===== src/rtl/calc_sequencer.sv =====
// calc_sequencer: synchronizes the execute button, drives the ALU for ALU_LAT cycles and commits
// the result into the LED accumulator. Define CALC_DEBOUNCE_EN to debounce the button first.
module calc_sequencer #(
   parameter int unsigned DATA_W          = 16,
   parameter int unsigned ALU_LAT         = 1,
   parameter int unsigned DEBOUNCE_CYCLES = 4
) (
   input  logic              clk,
   input  logic              resetn,
   input  logic              btnd,
   input  logic [3:0]        alu_op_n,
   input  logic [DATA_W-1:0] sw,
   input  logic [DATA_W-1:0] alu_res,
   input  logic              alu_ovf,
   output logic [DATA_W-1:0] alu_a,
   output logic [DATA_W-1:0] alu_b,
   output logic [3:0]        alu_op,
   output logic              busy,
   output logic [DATA_W-1:0] led,
   output logic              ovf_led
);

   localparam int unsigned     CntW    = (ALU_LAT > 1) ? $clog2(ALU_LAT) : 1;
   localparam logic [CntW-1:0] CntLoad = CntW'(ALU_LAT - 1);

   typedef enum logic [1:0] {
      StIdle,
      StWait,
      StCommit
   } state_e;

   logic              sync1;
   logic              sync2;
   logic              btn_lvl;
   logic              btn_prev;
   logic              exec_pulse;
   state_e            state;
   logic [CntW-1:0]   wait_cnt;
   logic [DATA_W-1:0] acc;

   // Reset to 1 so a button held through reset release does not look like a new press.
   always_ff @(posedge clk or negedge resetn) begin
      if (!resetn) begin
         sync1 <= 1'b1;
         sync2 <= 1'b1;
      end else begin
         sync1 <= btnd;
         sync2 <= sync1;
      end
   end

`ifdef CALC_DEBOUNCE_EN
   localparam int unsigned    DbW    = $clog2(DEBOUNCE_CYCLES + 1);
   localparam logic [DbW-1:0] DbLast = DbW'(DEBOUNCE_CYCLES - 1);

   logic [DbW-1:0] db_cnt;
   logic           db_lvl;

   // db_cnt counts consecutive samples that disagree with the current debounced level.
   always_ff @(posedge clk or negedge resetn) begin
      if (!resetn) begin
         db_cnt <= '0;
         db_lvl <= 1'b1;
      end else if (sync2 == db_lvl) begin
         db_cnt <= '0;
      end else if (db_cnt == DbLast) begin
         db_cnt <= '0;
         db_lvl <= sync2;
      end else begin
         db_cnt <= db_cnt + DbW'(1);
      end
   end

   assign btn_lvl = db_lvl;
`else
   assign btn_lvl = sync2;
`endif

   always_ff @(posedge clk or negedge resetn) begin
      if (!resetn) begin
         btn_prev <= 1'b1;
      end else begin
         btn_prev <= btn_lvl;
      end
   end

   assign exec_pulse = btn_lvl & ~btn_prev;

   // Pulses seen outside StIdle are dropped, never queued.
   always_ff @(posedge clk or negedge resetn) begin
      if (!resetn) begin
         state    <= StIdle;
         wait_cnt <= '0;
         alu_op   <= '0;
         alu_b    <= '0;
         acc      <= '0;
         busy     <= 1'b0;
         ovf_led  <= 1'b0;
      end else begin
         unique case (state)
            StIdle: begin
               if (exec_pulse) begin
                  alu_op   <= alu_op_n;
                  alu_b    <= sw;
                  wait_cnt <= CntLoad;
                  busy     <= 1'b1;
                  state    <= StWait;
               end
            end
            StWait: begin
               if (wait_cnt == '0) begin
                  state <= StCommit;
               end else begin
                  wait_cnt <= wait_cnt - CntW'(1);
               end
            end
            StCommit: begin
               acc     <= alu_res;
               ovf_led <= ovf_led | alu_ovf;
               busy    <= 1'b0;
               state   <= StIdle;
            end
            default: begin
               busy  <= 1'b0;
               state <= StIdle;
            end
         endcase
      end
   end

   assign alu_a = acc;
   assign led   = acc;

endmodule


===== config.mk =====
export PLATFORM = asap7
export DESIGN_NAME = calc_sequencer
export DESIGN_NICKNAME = d
export VERILOG_FILES = /design/src/rtl/calc_sequencer.sv
export SDC_FILE = /design/constraint.sdc
export NUM_CORES = 1
export LEC_CHECK = 0
export ABC_AREA = 0
export BUFFER_PORTS_ARGS = -buffer_cell BUFx2_ASAP7_75t_R
export CAP_MARGIN = 5
export CORE_MARGIN = 1.5
export CORE_UTILIZATION = 44
export CORNER = BC
export CTS_CLUSTER_DIAMETER = 20
export DETAILED_ROUTE_END_ITERATION = 7
export PLACE_DENSITY = 0.77
export SLEW_MARGIN = 10
export SYNTH_ARGS = -nofsm -noshare
export SYNTH_HDL_FRONTEND = slang
export SYNTH_SLANG_ARGS = --single-unit
export TNS_END_PERCENT = 1

===== constraint.sdc =====
# times in ps, capacitances in fF
create_clock -name clk -period 150 [get_ports clk]
set_input_delay 7.5 -clock clk [delete_from_list [all_inputs] [get_ports clk]]
set_output_delay 7.5 -clock clk [all_outputs]
set_load 2 [all_outputs]

===== asap7_excerpts/config.mk =====
# From asap7/config.mk (excerpt)
# A value set with ?= is a default, which the design's own settings replace.
export DONT_USE_CELLS          = *x1p*_ASAP7* *xp*_ASAP7*
export DONT_USE_CELLS          += SDF* ICG*
export IO_PLACER_H             ?= M4
export IO_PLACER_V             ?= M5
export PLACE_DENSITY ?= 0.60
export MIN_ROUTING_LAYER       ?= M2
export MIN_CLK_ROUTING_LAYER   ?= M4
export MAX_ROUTING_LAYER       ?= M7

===== asap7_excerpts/tech.lef =====
# From asap7/lef/asap7_tech_1x_201209.lef (excerpt)
LAYER M2
  TYPE ROUTING ;
  DIRECTION HORIZONTAL ;
  WIDTH 0.018 ;
  PITCH 0.045 0.036 ;
END M2
LAYER M3
  TYPE ROUTING ;
  DIRECTION VERTICAL ;
  PITCH 0.036 ;
  WIDTH 0.018 ;
END M3
LAYER M4
  TYPE ROUTING ;
  DIRECTION HORIZONTAL ;
  PITCH 0.048 ;
  WIDTH 0.024 ;
END M4
LAYER M5
  TYPE ROUTING ;
  DIRECTION VERTICAL ;
  PITCH 0.048 ;
  WIDTH 0.024 ;
END M5
LAYER M6
  TYPE ROUTING ;
  DIRECTION HORIZONTAL ;
  PITCH 0.064 ;
  WIDTH 0.032 ;
END M6
LAYER M7
  TYPE ROUTING ;
  DIRECTION VERTICAL ;
  PITCH 0.064 ;
  WIDTH 0.032 ;
  TYPE ROUTING ;
  DIRECTION VERTICAL ;
END M7
# From asap7/lef/asap7sc7p5t_28_R_1x_220121a.lef (excerpt)
SITE asap7sc7p5t
  CLASS CORE ;
  SIZE 0.054 BY 0.270 ;
END asap7sc7p5t

===== asap7_excerpts/setRC.tcl =====
# From asap7/setRC.tcl (excerpt)
# kohm/um and fF/um, for estimates until the routed wires are extracted.
set_layer_rc -layer M2 -resistance 4.62311E-02 -capacitance 1.84542E-01
set_layer_rc -layer M3 -resistance 3.63251E-02 -capacitance 1.53955E-01
set_layer_rc -layer M4 -resistance 2.03083E-02 -capacitance 1.89434E-01
set_layer_rc -layer M5 -resistance 1.93005E-02 -capacitance 1.71593E-01
set_layer_rc -layer M6 -resistance 1.18619E-02 -capacitance 1.76146E-01
set_layer_rc -layer M7 -resistance 1.25311E-02 -capacitance 1.47030E-01
set_wire_rc -signal -resistance 3.23151E-02 -capacitance 1.73323E-01
set_wire_rc -clock -resistance 5.13971E-02 -capacitance 1.44549E-01

===== asap7_excerpts/cells.lib =====
/* An excerpt, not the whole library; the values are those that the flow read. Cells: for some kinds
   of gate, the type with the most instances after synthesis of the first run. Some cells of the
   worst setup path after layout of the first run are included. Delay tables are given for some arcs
   of that path. Further tables are examples, with their first few index points only. All files have
   the units and conditions of the first. Everything else is left out. */
/* asap7/lib/NLDM/asap7sc7p5t_AO_RVT_FF_nldm_211120.lib.gz */
library (asap7sc7p5t_AO_RVT_FF_nldm_211120) {
  delay_model : table_lookup;
  capacitive_load_unit (1,ff);
  leakage_power_unit : "1pW";
  time_unit : "1ps";
  voltage_unit : "1V";
  nom_temperature : 0;
  nom_voltage : 0.77;
  operating_conditions (PVT_0P77V_0C) {
    process : 1;
    temperature : 0;
    voltage : 0.77;
  }
  lu_table_template (delay_template_7x7_x1) {
    variable_1 : input_net_transition;
    variable_2 : total_output_net_capacitance;
  }
  cell (AO21x1_ASAP7_75t_R) {
    area : 0.08748;
    leakage_power () {
      value : 82.0151;
    }
    pin (Y) {
      direction : output;
      function : "(A1 * A2) + (B)";
      timing () {
        related_pin : "A1";
        timing_sense : positive_unate;
        timing_type : combinational;
        cell_fall (delay_template_7x7_x1) {
          index_1 ("5, 10, 20, 40, 80, 160, 320");
          index_2 ("0.72, 1.44, 2.88, 5.76, 11.52, 23.04, 46.08");
          values ( \
            "14.2571, 16.4411, 20.2241, 27.1479, 40.5492, 67.1766, 120.356", \
            "15.7496, 17.9323, 21.7202, 28.649, 42.0583, 68.6894, 121.87", \
            "18.6259, 20.8265, 24.6215, 31.5558, 44.9752, 71.6158, 124.8", \
            "22.8343, 25.0844, 28.9883, 36.0342, 49.4996, 76.1285, 129.303", \
            "28.8652, 31.261, 35.103, 42.2648, 55.7363, 82.5066, 135.692", \
            "37.7409, 40.306, 44.4185, 51.5643, 65.0574, 91.8543, 145.171", \
            "51.3679, 54.197, 58.655, 65.942, 79.5256, 106.239, 159.547" \
          );
        }
      }
    }
    pin (A1) {
      direction : input;
      capacitance : 0.620008;
      rise_capacitance : 0.620008;
      fall_capacitance : 0.611597;
    }
    pin (A2) {
      direction : input;
      capacitance : 0.634173;
      rise_capacitance : 0.634173;
      fall_capacitance : 0.634001;
    }
    pin (B) {
      direction : input;
      capacitance : 0.634463;
      rise_capacitance : 0.626818;
      fall_capacitance : 0.634463;
    }
  }
}
/* asap7/lib/NLDM/asap7sc7p5t_INVBUF_RVT_FF_nldm_220122.lib.gz */
library (asap7sc7p5t_INVBUF_RVT_FF_nldm_211120) {
  cell (INVx1_ASAP7_75t_R) {
    area : 0.04374;
    leakage_power () {
      value : 32.6162;
    }
    pin (Y) {
      direction : output;
      function : "!A";
    }
    pin (A) {
      direction : input;
      capacitance : 0.683716;
      rise_capacitance : 0.683678;
      fall_capacitance : 0.683716;
    }
  }
}
/* asap7/lib/NLDM/asap7sc7p5t_SEQ_RVT_FF_nldm_220123.lib */
library (asap7sc7p5t_SEQ_RVT_FF_nldm_220123) {
  lu_table_template (delay_template_7x7) {
    variable_1 : input_net_transition;
    variable_2 : total_output_net_capacitance;
  }
  power_lut_template (passive_power_template_7x1) {
    variable_1 : input_transition_time;
  }
  cell (DFFASRHQNx1_ASAP7_75t_R) {
    area : 0.37908;
    leakage_power () {
      value : 190.671;
    }
    pin (QN) {
      direction : output;
      function : "IQN";
      timing () {
        related_pin : "CLK";
        timing_sense : non_unate;
        timing_type : rising_edge;
        cell_rise (delay_template_7x7) {
          index_1 ("5, 10, 20, 40, 80, 160, 320");
          index_2 ("0.72, 1.44, 2.88, 5.76, 11.52, 23.04, 46.08");
          values ( \
            "36.9439, 40.4758, 46.3054, 55.9834, 72.4464, 103.23, 163.707", \
            "38.459, 42.001, 47.8334, 57.5094, 74.0094, 104.727, 165.441", \
            "41.1668, 44.7092, 50.5411, 60.2201, 76.7139, 107.432, 168.159", \
            "45.1073, 48.6359, 54.4694, 64.1477, 80.6348, 111.372, 172.001", \
            "50.24, 53.786, 59.6159, 69.2883, 85.7843, 116.456, 177.253", \
            "56.9003, 60.432, 66.263, 75.9417, 92.3965, 123.158, 183.723", \
            "64.9872, 68.507, 74.3301, 83.9773, 100.474, 131.281, 191.669" \
          );
        }
      }
    }
    pin (CLK) {
      direction : input;
      capacitance : 0.503152;
      rise_capacitance : 0.503152;
      fall_capacitance : 0.502958;
      internal_power () {
        when : "(!D * !RESETN * !SETN * !QN)";
        rise_power (passive_power_template_7x1) {
          index_1 ("5, 10");
          values ( \
            "0.3345, 0.32966" \
          );
        }
      }
    }
    pin (D) {
      direction : input;
      capacitance : 0.623429;
      rise_capacitance : 0.623429;
      fall_capacitance : 0.620511;
    }
    pin (RESETN) {
      direction : input;
      capacitance : 0.802909;
      rise_capacitance : 0.802909;
      fall_capacitance : 0.800303;
    }
    pin (SETN) {
      direction : input;
      capacitance : 1.16446;
      rise_capacitance : 1.16211;
      fall_capacitance : 1.16446;
    }
    ff (IQN,IQNN) {
      clear : "!SETN";
      clocked_on : "CLK";
      next_state : "!D";
      preset : "!RESETN";
    }
  }
}

**Use of the excerpt's cells after synthesis of the first run**

Cells by type:

| cell | count | area of all instances (sq um) |
|---|---|---|
| DFFASRHQNx1 | 43 | 16.300 |
| INVx1 | 43 | 1.881 |
| AO21x1 | 35 | 3.062 |
| other types (14) | 76 | 6.940 |
| total | 197 | 28.183 |

**Cell delays on the worst setup path of the routed design of the first run**

Extracted parasitics: loads include the wires, and delays are computed at the effective capacitance, not at the whole load.

- Path type: register to register
- Launch clock arrival: 38.6 ps

Arc by arc:

| cell | timing arc | transitions | wire delay to the input (ps) | input slew (ps) | fanout | load capacitance (fF) | cell delay (ps) | output arrival (ps) |
|---|---|---|---|---|---|---|---|---|
| DFFASRHQNx1 | CLK to QN | rise to rise | 0.0 | 26.4 | 3 | 2.98 | 52.0 | 90.6 |
| INVx1 | A to Y | rise to fall | 0.3 | 28.4 | 3 | 1.89 | 12.8 | 103.7 |
| OR4x1 | B to Y | fall to fall | 0.1 | 16.3 | 2 | 4.04 | 36.7 | 140.5 |
| BUFx6f | A to Y | fall to fall | 0.2 | 27.6 | 19 | 14.79 | 21.5 | 162.1 |
| AO21x1 | A1 to Y | fall to fall | 5.7 | 25.2 | 1 | 0.67 | 19.5 | 187.3 |

- Arrival: 187.4 ps
- Required time: 187.0 ps
- Setup slack: -0.3 ps

==> impl_metrics.csv, run 1 <==
group,metric,value,unit
power_and_ir_drop,internal_power,0.807,mW
timing,hold_viol,0,
critical_path,cp-start-kind,"flip-flop",
detailed_routing,drc,0,
synth,ys_ff_latch,43,
placement,numPortBuffers,93,
critical_path,reg2reg_from,"state[0]",
power_and_ir_drop,clock_power_share,20.3,%
clock_network,cts-root-buf,"BUFx2",
final_layout,area_growth,51.9,%
final_layout,multiInputGateArea,7.49,sq um
detailed_routing,finalWirelength,742,um
hold_path,min-delay-start,"sw[2]",
placement,dp.final_hpwl,521,um
clock_network,cts_sinks,43,
synth,yosys.area.top_type,"DFFASRHQNx1",
timing,maxSlewViolCount,0,
die,start_util,45.3,%
detailed_routing,wl_m4,68,um
power_and_ir_drop,peakVddDrop,9.24,mV
power_and_ir_drop,p_switching,0.407,mW
die,pin_count,94,
detailed_routing,dr_wl_m3,387,um
timing,tightest_slew,82.6,ps
synth,synth_cells,197,
die,core,62.2,sq um
detailed_routing,wl_m2,233,um
critical_path,crit_arrival,187,ps
hold_path,min_path_type,"in2reg",
detailed_routing,drt-vias-per-instance,5.67,
die,die_h,11.0,um
final_layout,layout-drive-gt1-share,47.0,%
critical_path,cp_max_fo,19,
synth,syn_area_per_cell,0.143,sq um
clock_network,clk_pin_slew,28,ps
grt,gr-total-overflow,0,
power_and_ir_drop,power.leakage,19.4,nW
timing,finalCriticalPeriod,150,ps
hold_path,worstHoldPathCells,4,
final_layout,final_area,42.8,sq um
synth,netlist_top_cells_area,"DFFASRHQNx1, AO21x1, AND5x1",
synth,yosysTopAreaCellShare,57.8,%
detailed_routing,first_pass_iters,3,
die,die_area,121,sq um
power_and_ir_drop,swShare,33.5,%
placement,place_congestion,0.531,
placement,dpl_worst_slack,7.42,ps
clock_network,cts_tree,"built",
synth,ys_types,17,
final_layout,final_cells,441,
die,row_count,29,
placement,dp_cells,369,
critical_path,r2r-end,"alu_b[15]",
detailed_routing,post_drt_wl_per_cell,1.68,um
timing,finClkSkew,2.92,ps
critical_path,critPathKind,"reg2reg",
final_layout,utilization,68.9,%
final_layout,fillers,335,
timing,setup_viol,2,
die,die_w,11.0,um
synth,yosys_warnings,1,
critical_path,reg2reg_slack,-0.3,ps
timing,finalCritPeriodShare,100,%
power_and_ir_drop,power_frac_comb,39.4,%
run,maxCapViolCount,0,
final_layout,antenna_cells,0,
clock_network,htreeDepth,2,
synth,ys_seq_area_share,57.8,%
grt,grt_start_max_net_pins,38,
critical_path,cp-end-kind,"flip-flop",
hold_path,hold_path_end,"alu_b[2]",
timing,fmax,6650,MHz
final_layout,regArea,16.3,sq um
grt,grt_pass1_wl,1.18,mm
detailed_routing,drt_iter0_drc,56,
detailed_routing,ant_nets,0,
timing,grt_setup_unrepaired,"yes",
clock_network,clockBufferDepth,2,
timing,worst_slack,-0.336,ps
power_and_ir_drop,power,1.21,mW
grt,grt_pass1_vias,2443,
run_status,violations,"setup timing",
run_status,status,"complete, but fails checks",
critical_path,reg2reg_depth,4,
critical_path,cp.required,187,ps
power_and_ir_drop,power_density,28400,nW/um^2
clock_network,clk_latency,39,ps
clock_network,cts_made_buffers,5,
synth,synth_area,28.2,sq um
timing,timing.max_slew.rel_slack,74.2,%
detailed_routing,vias,2500,
final_layout,fin_nets,422,
placement,dpl-instance-area,37.2,sq um
power_and_ir_drop,seqPwrFrac,40.2,%
grt,gr-usage-all-layers,7.52,%
power groups by stage:
| stage | Clock, mW | Sequential (mW) | Combinational, mW |
|---|---|---|---|
| after global placement | 0 | 0.498 | 0.437 |
| final | 0.247 | 0.488 | 0.479 |
| after floorplan | 0 | 0.496 | 0.291 |
| after CTS | 0.250 | 0.488 | 0.478 |
| after global routing | 0.257 | 0.492 | 0.504 |
| after detailed placement | 0 | 0.499 | 0.441 |
worst max path at each step:
| stage | from | endpoint | slack, ps | cells after the start |
|---|---|---|---|---|
| 3_5_place_dp | state[1] | alu_a[8] | 7 | 5 |
| 6_report | state[0] | alu_b[15] | -0.3 | 4 |
| 2_1_floorplan | state[1] | alu_b[6] | 5 | 5 |
| 3_3_place_gp | state[1] | alu_a[8] | 9 | 5 |
| 4_1_cts | state[1] | alu_a[8] | 2 | 5 |
| 5_1_grt | state[0] | alu_b[12] | -2 | 4 |
registers in the layout (all words and copies together), names as in the netlist:
| name | flops |
|---|---|
| alu_a | 16 |
| alu_b | 16 |
| alu_op | 4 |
| state | 2 |
| btn_lvl | 1 |
| btn_prev | 1 |
| busy | 1 |
| ovf_led | 1 |
| sync1 | 1 |
cell usage in the layout, fill, tap and decap left out:
cell	n
INVx1	43
BUFx2	162
NAND2x1	1
BUFx8	2
BUFx10	1
OR5x1	1
BUFx3	4
BUFx6f	4
AND5x1	19
AND3x1	16
OR4x1	1
OA21x2	3
INVx3	1
BUFx4	1
AO21x1	35
OAI21x1	1
DFFASRHQNx1	43
TIEHIx1	43
INVx4	1
AND2x2	1
routing by layer:
metal | share of wire [%] | GRT usage [%] | vias up
M1 | - | - | 958
M2 | 31 | 14.2 | 1302
M3 | 52 | 16.2 | 174
M4 | 9.2 | 2.79 | 66
M5 | 7.0 | 3.39 | 0
M6 | 0 | 0 | 0
M7 | 0 | 0 | -
per-stage QoR:
stage / TNS [ps] / hold slack [ps]
2_1_floorplan: 0 / -18.3
3_3_place_gp: 0 / 8.66
3_5_place_dp: 0 / 8.65
4_1_cts: 0 / 0.107
5_1_grt: -8.46 / 3.31
6_report: -0.455 / 4.07
cells in the mapped netlist (all sizes together):
cell type,instances
OR4,1
INV,45
AO21,35
OR5,1
OA21,3
DFFASRHQN,43
AND5,19
AND2,1
TIEHI,1
AND3,16
NAND2,1
BUF,30
OAI21,1
worst max-delay path, cell delays in order (launching register included):
cell	delay [ps]
DFFASRHQNx1	52
INVx1	13
OR4x1	37
BUFx6f	21
AO21x1	20
cell families (layout without fill, tap and decap cells):
logic type,Yosys count,count (layout),share of synthesized area [%]
buffers and inverters,75,219,15.4
flip-flops,43,43,57.8
AO/OA/AOI/OAI,39,39,12.4
AND/OR/NAND/NOR,39,39,14.2
other,1,43,0.155
final cells by class:
cell class                      instances  area share (%)
Inverter                               45            4.77
Tie cell                               43            4.39
Multi-Input combinational cell         78            17.5
Tap cell                               58            3.95
Timing Repair Buffer                  166            29.5
Sequential cell                        43            38.1
Clock buffer                            8            1.84
timing repair:
action / CTS / global route
hold buffers: 62 / 1
setup endpoints to repair: 0 / 16
setup buffers: 0 / 0
endpoints found under the hold margin: 63 / 1
resized for setup: 0 / 3
No activity file was read; power rests on OpenSTA's default activity.
==> run 2: changes to the inputs <==
- SETUP_SLACK_MARGIN: default -> 2.0
==> impl_metrics.csv, run 2 (synthesis results as in run 1) <==
group,metric,value,unit
run_status,status,"finished, final reports clean",
placement,dpl_worst_slack,7.42,ps
critical_path,cp_top_family,"flip-flops",
detailed_routing,post_drt_wl_per_cell,1.69,um
clock_network,clk_latency,39,ps
critical_path,cp_max_fo,3,
power_and_ir_drop,peakVddDrop,9.26,mV
run,maxCapViolCount,0,
hold_path,worstHoldPathCells,4,
grt,gr-total-overflow,0,
critical_path,r2r-end,"alu_b[6]",
critical_path,cp-start-kind,"flip-flop",
clock_network,cts_sinks,43,
timing,finalCriticalPeriod,145,ps
detailed_routing,first_pass_iters,4,
hold_path,min_path_type,"in2reg",
timing,setup_viol,0,
clock_network,clk_pin_slew,28,ps
clock_network,cts_tree,"built",
grt,gr-usage-all-layers,7.52,%
critical_path,cp-end-kind,"flip-flop",
critical_path,crit_path_cell_trace,"INVx1 > OR4x1 > BUFx3 > INVx4 > OA21x2",
hold_path,hold_path_end,"alu_b[2]",
placement,dp.final_hpwl,521,um
power_and_ir_drop,power_density,28400,nW/um^2
placement,place_congestion,0.531,
clock_network,cts_made_buffers,5,
timing,worst_slack,5.26,ps
timing,grt_setup_unrepaired,"yes",
critical_path,cp.required,179,ps
die,die_area,121,sq um
grt,grt_pass1_wl,1.18,mm
power_and_ir_drop,internal_power,0.808,mW
timing,fmax,6910,MHz
detailed_routing,drt_iter0_drc,60,
critical_path,critPathMaxStageDelay,52,ps
final_layout,layout-drive-gt1-share,47.1,%
power_and_ir_drop,clock_power_share,20.4,%
critical_path,critPathKind,"reg2reg",
timing,hold_viol,0,
timing,timing.max_slew.rel_slack,74.1,%
timing,holdWs,4.02,ps
clock_network,clockBufferDepth,2,
timing,fin_setup_tns,0,ps
clock_network,cts-root-buf,"BUFx2",
die,row_count,29,
die,start_util,45.3,%
detailed_routing,ant_nets,0,
clock_network,htreeDepth,2,
critical_path,reg2reg_from,"state[0]",
timing,tightest_slew,82.9,ps
final_layout,area_growth,52.2,%
grt,grt_pass1_vias,2443,
critical_path,crit_arrival,174,ps
final_layout,final_common_cell,"BUFx2",
placement,numPortBuffers,93,
detailed_routing,drc,0,
final_layout,antenna_cells,0,
power_and_ir_drop,power.leakage,19.5,nW
timing,finalCritPeriodShare,96.5,%
power_and_ir_drop,p_switching,0.408,mW
die,die_w,11.0,um
detailed_routing,finalWirelength,747,um
detailed_routing,vias,2530,
die,core,62.2,sq um
detailed_routing,drt-vias-per-instance,5.72,
power_and_ir_drop,power_frac_comb,39.5,%
timing,maxSlewViolCount,0,
power_and_ir_drop,seqPwrFrac,40.1,%
grt,grt_start_max_net_pins,38,
hold_path,min-delay-start,"sw[2]",
final_layout,fin_nets,423,
die,pin_count,94,
critical_path,reg2reg_depth,5,
final_layout,layout_common_cells,"BUFx2, INVx1, DFFASRHQNx1, TIEHIx1, AO21x1",
critical_path,cp_slowest_cell,"DFFASRHQNx1",
power_and_ir_drop,swShare,33.6,%
critical_path,cp_num_buf_inv,3,
die,die_h,11.0,um
timing,finClkSkew,3.01,ps
critical_path,reg2reg_slack,5,ps
-- run 2: changes by cell type in the layout (fill, tap and decap cells not counted), sizes merged --
cell | previous run | this run
BUF | 174 | 175
-- run 2: final cells by class --
class | instances | area (sq um)
sequential | 43 | 16.3
multi-input combinational | 78 | 7.49
tie | 43 | 1.88
timing repair buffer | 167 | 12.7
clock buffer | 8 | 0.787
tap | 58 | 1.69
inverter | 45 | 2.04
fill | 336 | 19.3
-- run 2: stage by stage --
step	cells	total power, mW	cell area (sq um)	utilization, %
after floorplan	239	0.787	30.0	-
after global placement	369	0.935	37.2	59.9
after detailed placement	369	0.940	37.2	59.9
after CTS	439	1.22	42.5	68.4
after global routing	442	1.25	42.9	69.0
final	442	1.22	42.9	69.0
-- run 2: worst max-delay path by stage --
stage          startpoint        to  cells past startpoint
3_3_place_gp     state[1]  alu_a[8]                      5
4_1_cts          state[1]  alu_a[8]                      5
3_5_place_dp     state[1]  alu_a[8]                      5
5_1_grt          state[1]  alu_a[8]                      5
2_1_floorplan    state[1]  alu_b[6]                      5
6_report         state[0]  alu_b[6]                      5
-- run 2: layer usage --
metal / routed length (um) / GRT usage [%]
M7: 0 / 0
M6: 0 / 0
M5: 52 / 3.39
M4: 71 / 2.79
M3: 390 / 16.2
M2: 233 / 14.2
-- run 2: timing repair --
item | CTS | global route
endpoints found under the setup margin | 0 | 18
setup buffers | 0 | 1
gates resized for setup | 0 | 3
hold buffers | 62 | 1
endpoints found under the hold margin | 63 | 1
-- run 2: worst reg2reg max path: cells and delay by family, from the launching register on --
kind | cells | stage delay [ps]
flip-flops | 1 | 52
AO/OA/AOI/OAI | 1 | 15
AND/OR/NAND/NOR | 1 | 33
buffers and inverters | 3 | 36
-- run 2: power groups by stage --
stage	registers, mW	clock network (mW)	logic, mW
after floorplan	0.496	0	0.291
after global placement	0.498	0	0.437
after detailed placement	0.499	0	0.441
after CTS	0.488	0.250	0.478
after global routing	0.492	0.257	0.505
final	0.488	0.248	0.480
==> run 3: changes to the inputs <==
- RECOVER_POWER: default -> 100
==> impl_metrics.csv, run 3 (synthesis results as in run 1) <==
group,metric,value,unit
final_layout,area_growth,51.9,%
final_layout,final_cells,442,
power_and_ir_drop,seqPwrFrac,40.2,%
detailed_routing,wl_m2,233,um
clock_network,clockBufferDepth,2,
power_and_ir_drop,power.leakage,19.4,nW
critical_path,cp-start-kind,"flip-flop",
timing,finalCriticalPeriod,145,ps
clock_network,clk_pin_slew,28,ps
detailed_routing,wl_m4,71,um
power_and_ir_drop,internal_power,0.807,mW
detailed_routing,vias,2532,
die,die_h,11.0,um
detailed_routing,post_drt_wl_per_cell,1.69,um
detailed_routing,first_pass_iters,4,
die,row_count,29,
hold_path,min_path_type,"in2reg",
timing,maxSlewViolCount,0,
die,core,62.2,sq um
die,pin_count,94,
run_status,status,"finished, final reports clean",
power_and_ir_drop,p_switching,0.408,mW
power_and_ir_drop,power_density,28400,nW/um^2
detailed_routing,drc,0,
die,start_util,45.3,%
clock_network,cts_made_buffers,5,
critical_path,cp.required,179,ps
placement,place_congestion,0.531,
final_layout,final_common_cell,"BUFx2",
final_layout,fin_nets,423,
final_layout,layout_common_cells,"BUFx2, INVx1, DFFASRHQNx1, TIEHIx1, AO21x1",
timing,finalCritPeriodShare,96.5,%
detailed_routing,finalWirelength,747,um
power_and_ir_drop,power,1.22,mW
timing,grt_setup_unrepaired,"yes",
grt,gr-usage-all-layers,7.52,%
detailed_routing,drt-vias-per-instance,5.73,
final_layout,layout-drive-gt1-share,47.1,%
timing,fin_setup_tns,0,ps
detailed_routing,dr_wl_m3,390,um
timing,tightest_slew,82.9,ps
critical_path,critPathKind,"reg2reg",
power_and_ir_drop,peakVddDrop,9.25,mV
placement,dp.final_hpwl,521,um
clock_network,cts-root-buf,"BUFx2",
placement,dp_cells,369,
power_and_ir_drop,swShare,33.6,%
die,die_area,121,sq um
power_and_ir_drop,clock_power_share,20.4,%
placement,dpl_worst_slack,7.42,ps
clock_network,htreeDepth,2,
die,die_w,11.0,um
critical_path,crit_arrival,174,ps
critical_path,cp-end-kind,"flip-flop",
grt,grt_pass1_wl,1.18,mm
detailed_routing,drt_iter0_drc,55,
final_layout,fillers,336,
detailed_routing,topRoutingLayerUsed,"M5",
timing,finClkSkew,3.01,ps
clock_network,clk_latency,39,ps
clock_network,cts_sinks,43,
clock_network,cts_tree,"built",
grt,grt_pass1_vias,2443,
placement,numPortBuffers,93,
grt,gr-total-overflow,0,
final_layout,antenna_cells,0,
grt,grt_start_max_net_pins,38,
power_and_ir_drop,power_frac_comb,39.4,%
timing,hold_viol,0,
timing,timing.max_slew.rel_slack,74.1,%
critical_path,cp_max_fo,3,
timing,setup_viol,0,
timing,fmax,6910,MHz
timing,worst_slack,5.26,ps
run,maxCapViolCount,0,
detailed_routing,ant_nets,0,
run 3: cell types whose count changed in the layout (fill, tap and decap cells not counted):
cell    previous run  this run
BUFx2            162       163
BUFx6f             4         3
run 3: final cells by class:
| type | instances | area (sq um) | area share [%] |
|---|---|---|---|
| timing repair buffer | 167 | 12.6 | 29.5 |
| clock buffer | 8 | 0.787 | 1.84 |
| tie | 43 | 1.88 | 4.39 |
| sequential | 43 | 16.3 | 38.1 |
| multi-input combinational | 78 | 7.49 | 17.5 |
| tap | 58 | 1.69 | 3.95 |
| inverter | 45 | 2.04 | 4.77 |
run 3: worst max-delay path: stages, from the launching register on:
cell         delay, ps
DFFASRHQNx1         52
INVx1               13
OR4x1               32
BUFx3               18
INVx4                5
OA21x2              14
run 3: per-stage QoR:
step / area [sq um] / hold slack, ps / util (%)
after floorplan: 30.0 / -18.3 / -
after global placement: 37.2 / 8.66 / 59.9
after detailed placement: 37.2 / 8.65 / 59.9
after CTS: 42.5 / 0.107 / 68.4
after global routing: 42.8 / 3.31 / 68.9
final: 42.8 / 4.02 / 68.9
run 3: routing by layer:
layer | up-vias | GRT usage, %
M1 | 960 | -
M2 | 1331 | 14.2
M3 | 175 | 16.2
M4 | 66 | 2.79
M5 | 0 | 3.39
M6 | 0 | 0
M7 | - | 0
run 3: power groups by stage:
| stage | Clock (mW) | Sequential (mW) | Combinational, mW |
|---|---|---|---|
| final | 0.248 | 0.488 | 0.479 |
| after global routing | 0.257 | 0.492 | 0.504 |
| after CTS | 0.250 | 0.488 | 0.478 |
| after detailed placement | 0 | 0.499 | 0.441 |
| after global placement | 0 | 0.498 | 0.437 |
| after floorplan | 0 | 0.496 | 0.291 |
run 3: path summary, 6_finish.rpt:
path                                from       end  slack [ps]  depth (start not counted)
min in group asynchronous         resetn   btn_lvl          10                          5
worst min-delay path               sw[2]  alu_b[2]           4                          4
worst min register to register     sync1   btn_lvl          32                          1
max in group asynchronous         resetn  alu_a[3]         103                          5
worst max register to register  state[0]  alu_b[6]           5                          5
worst max-delay path            state[0]  alu_b[6]           5                          5
run 3: what timing repair did:
item | CTS | global route
setup buffers | 0 | 1
hold buffers | 62 | 1
endpoints found under the hold margin | 63 | 1
resized for setup | 0 | 3
setup endpoints to repair | 0 | 18
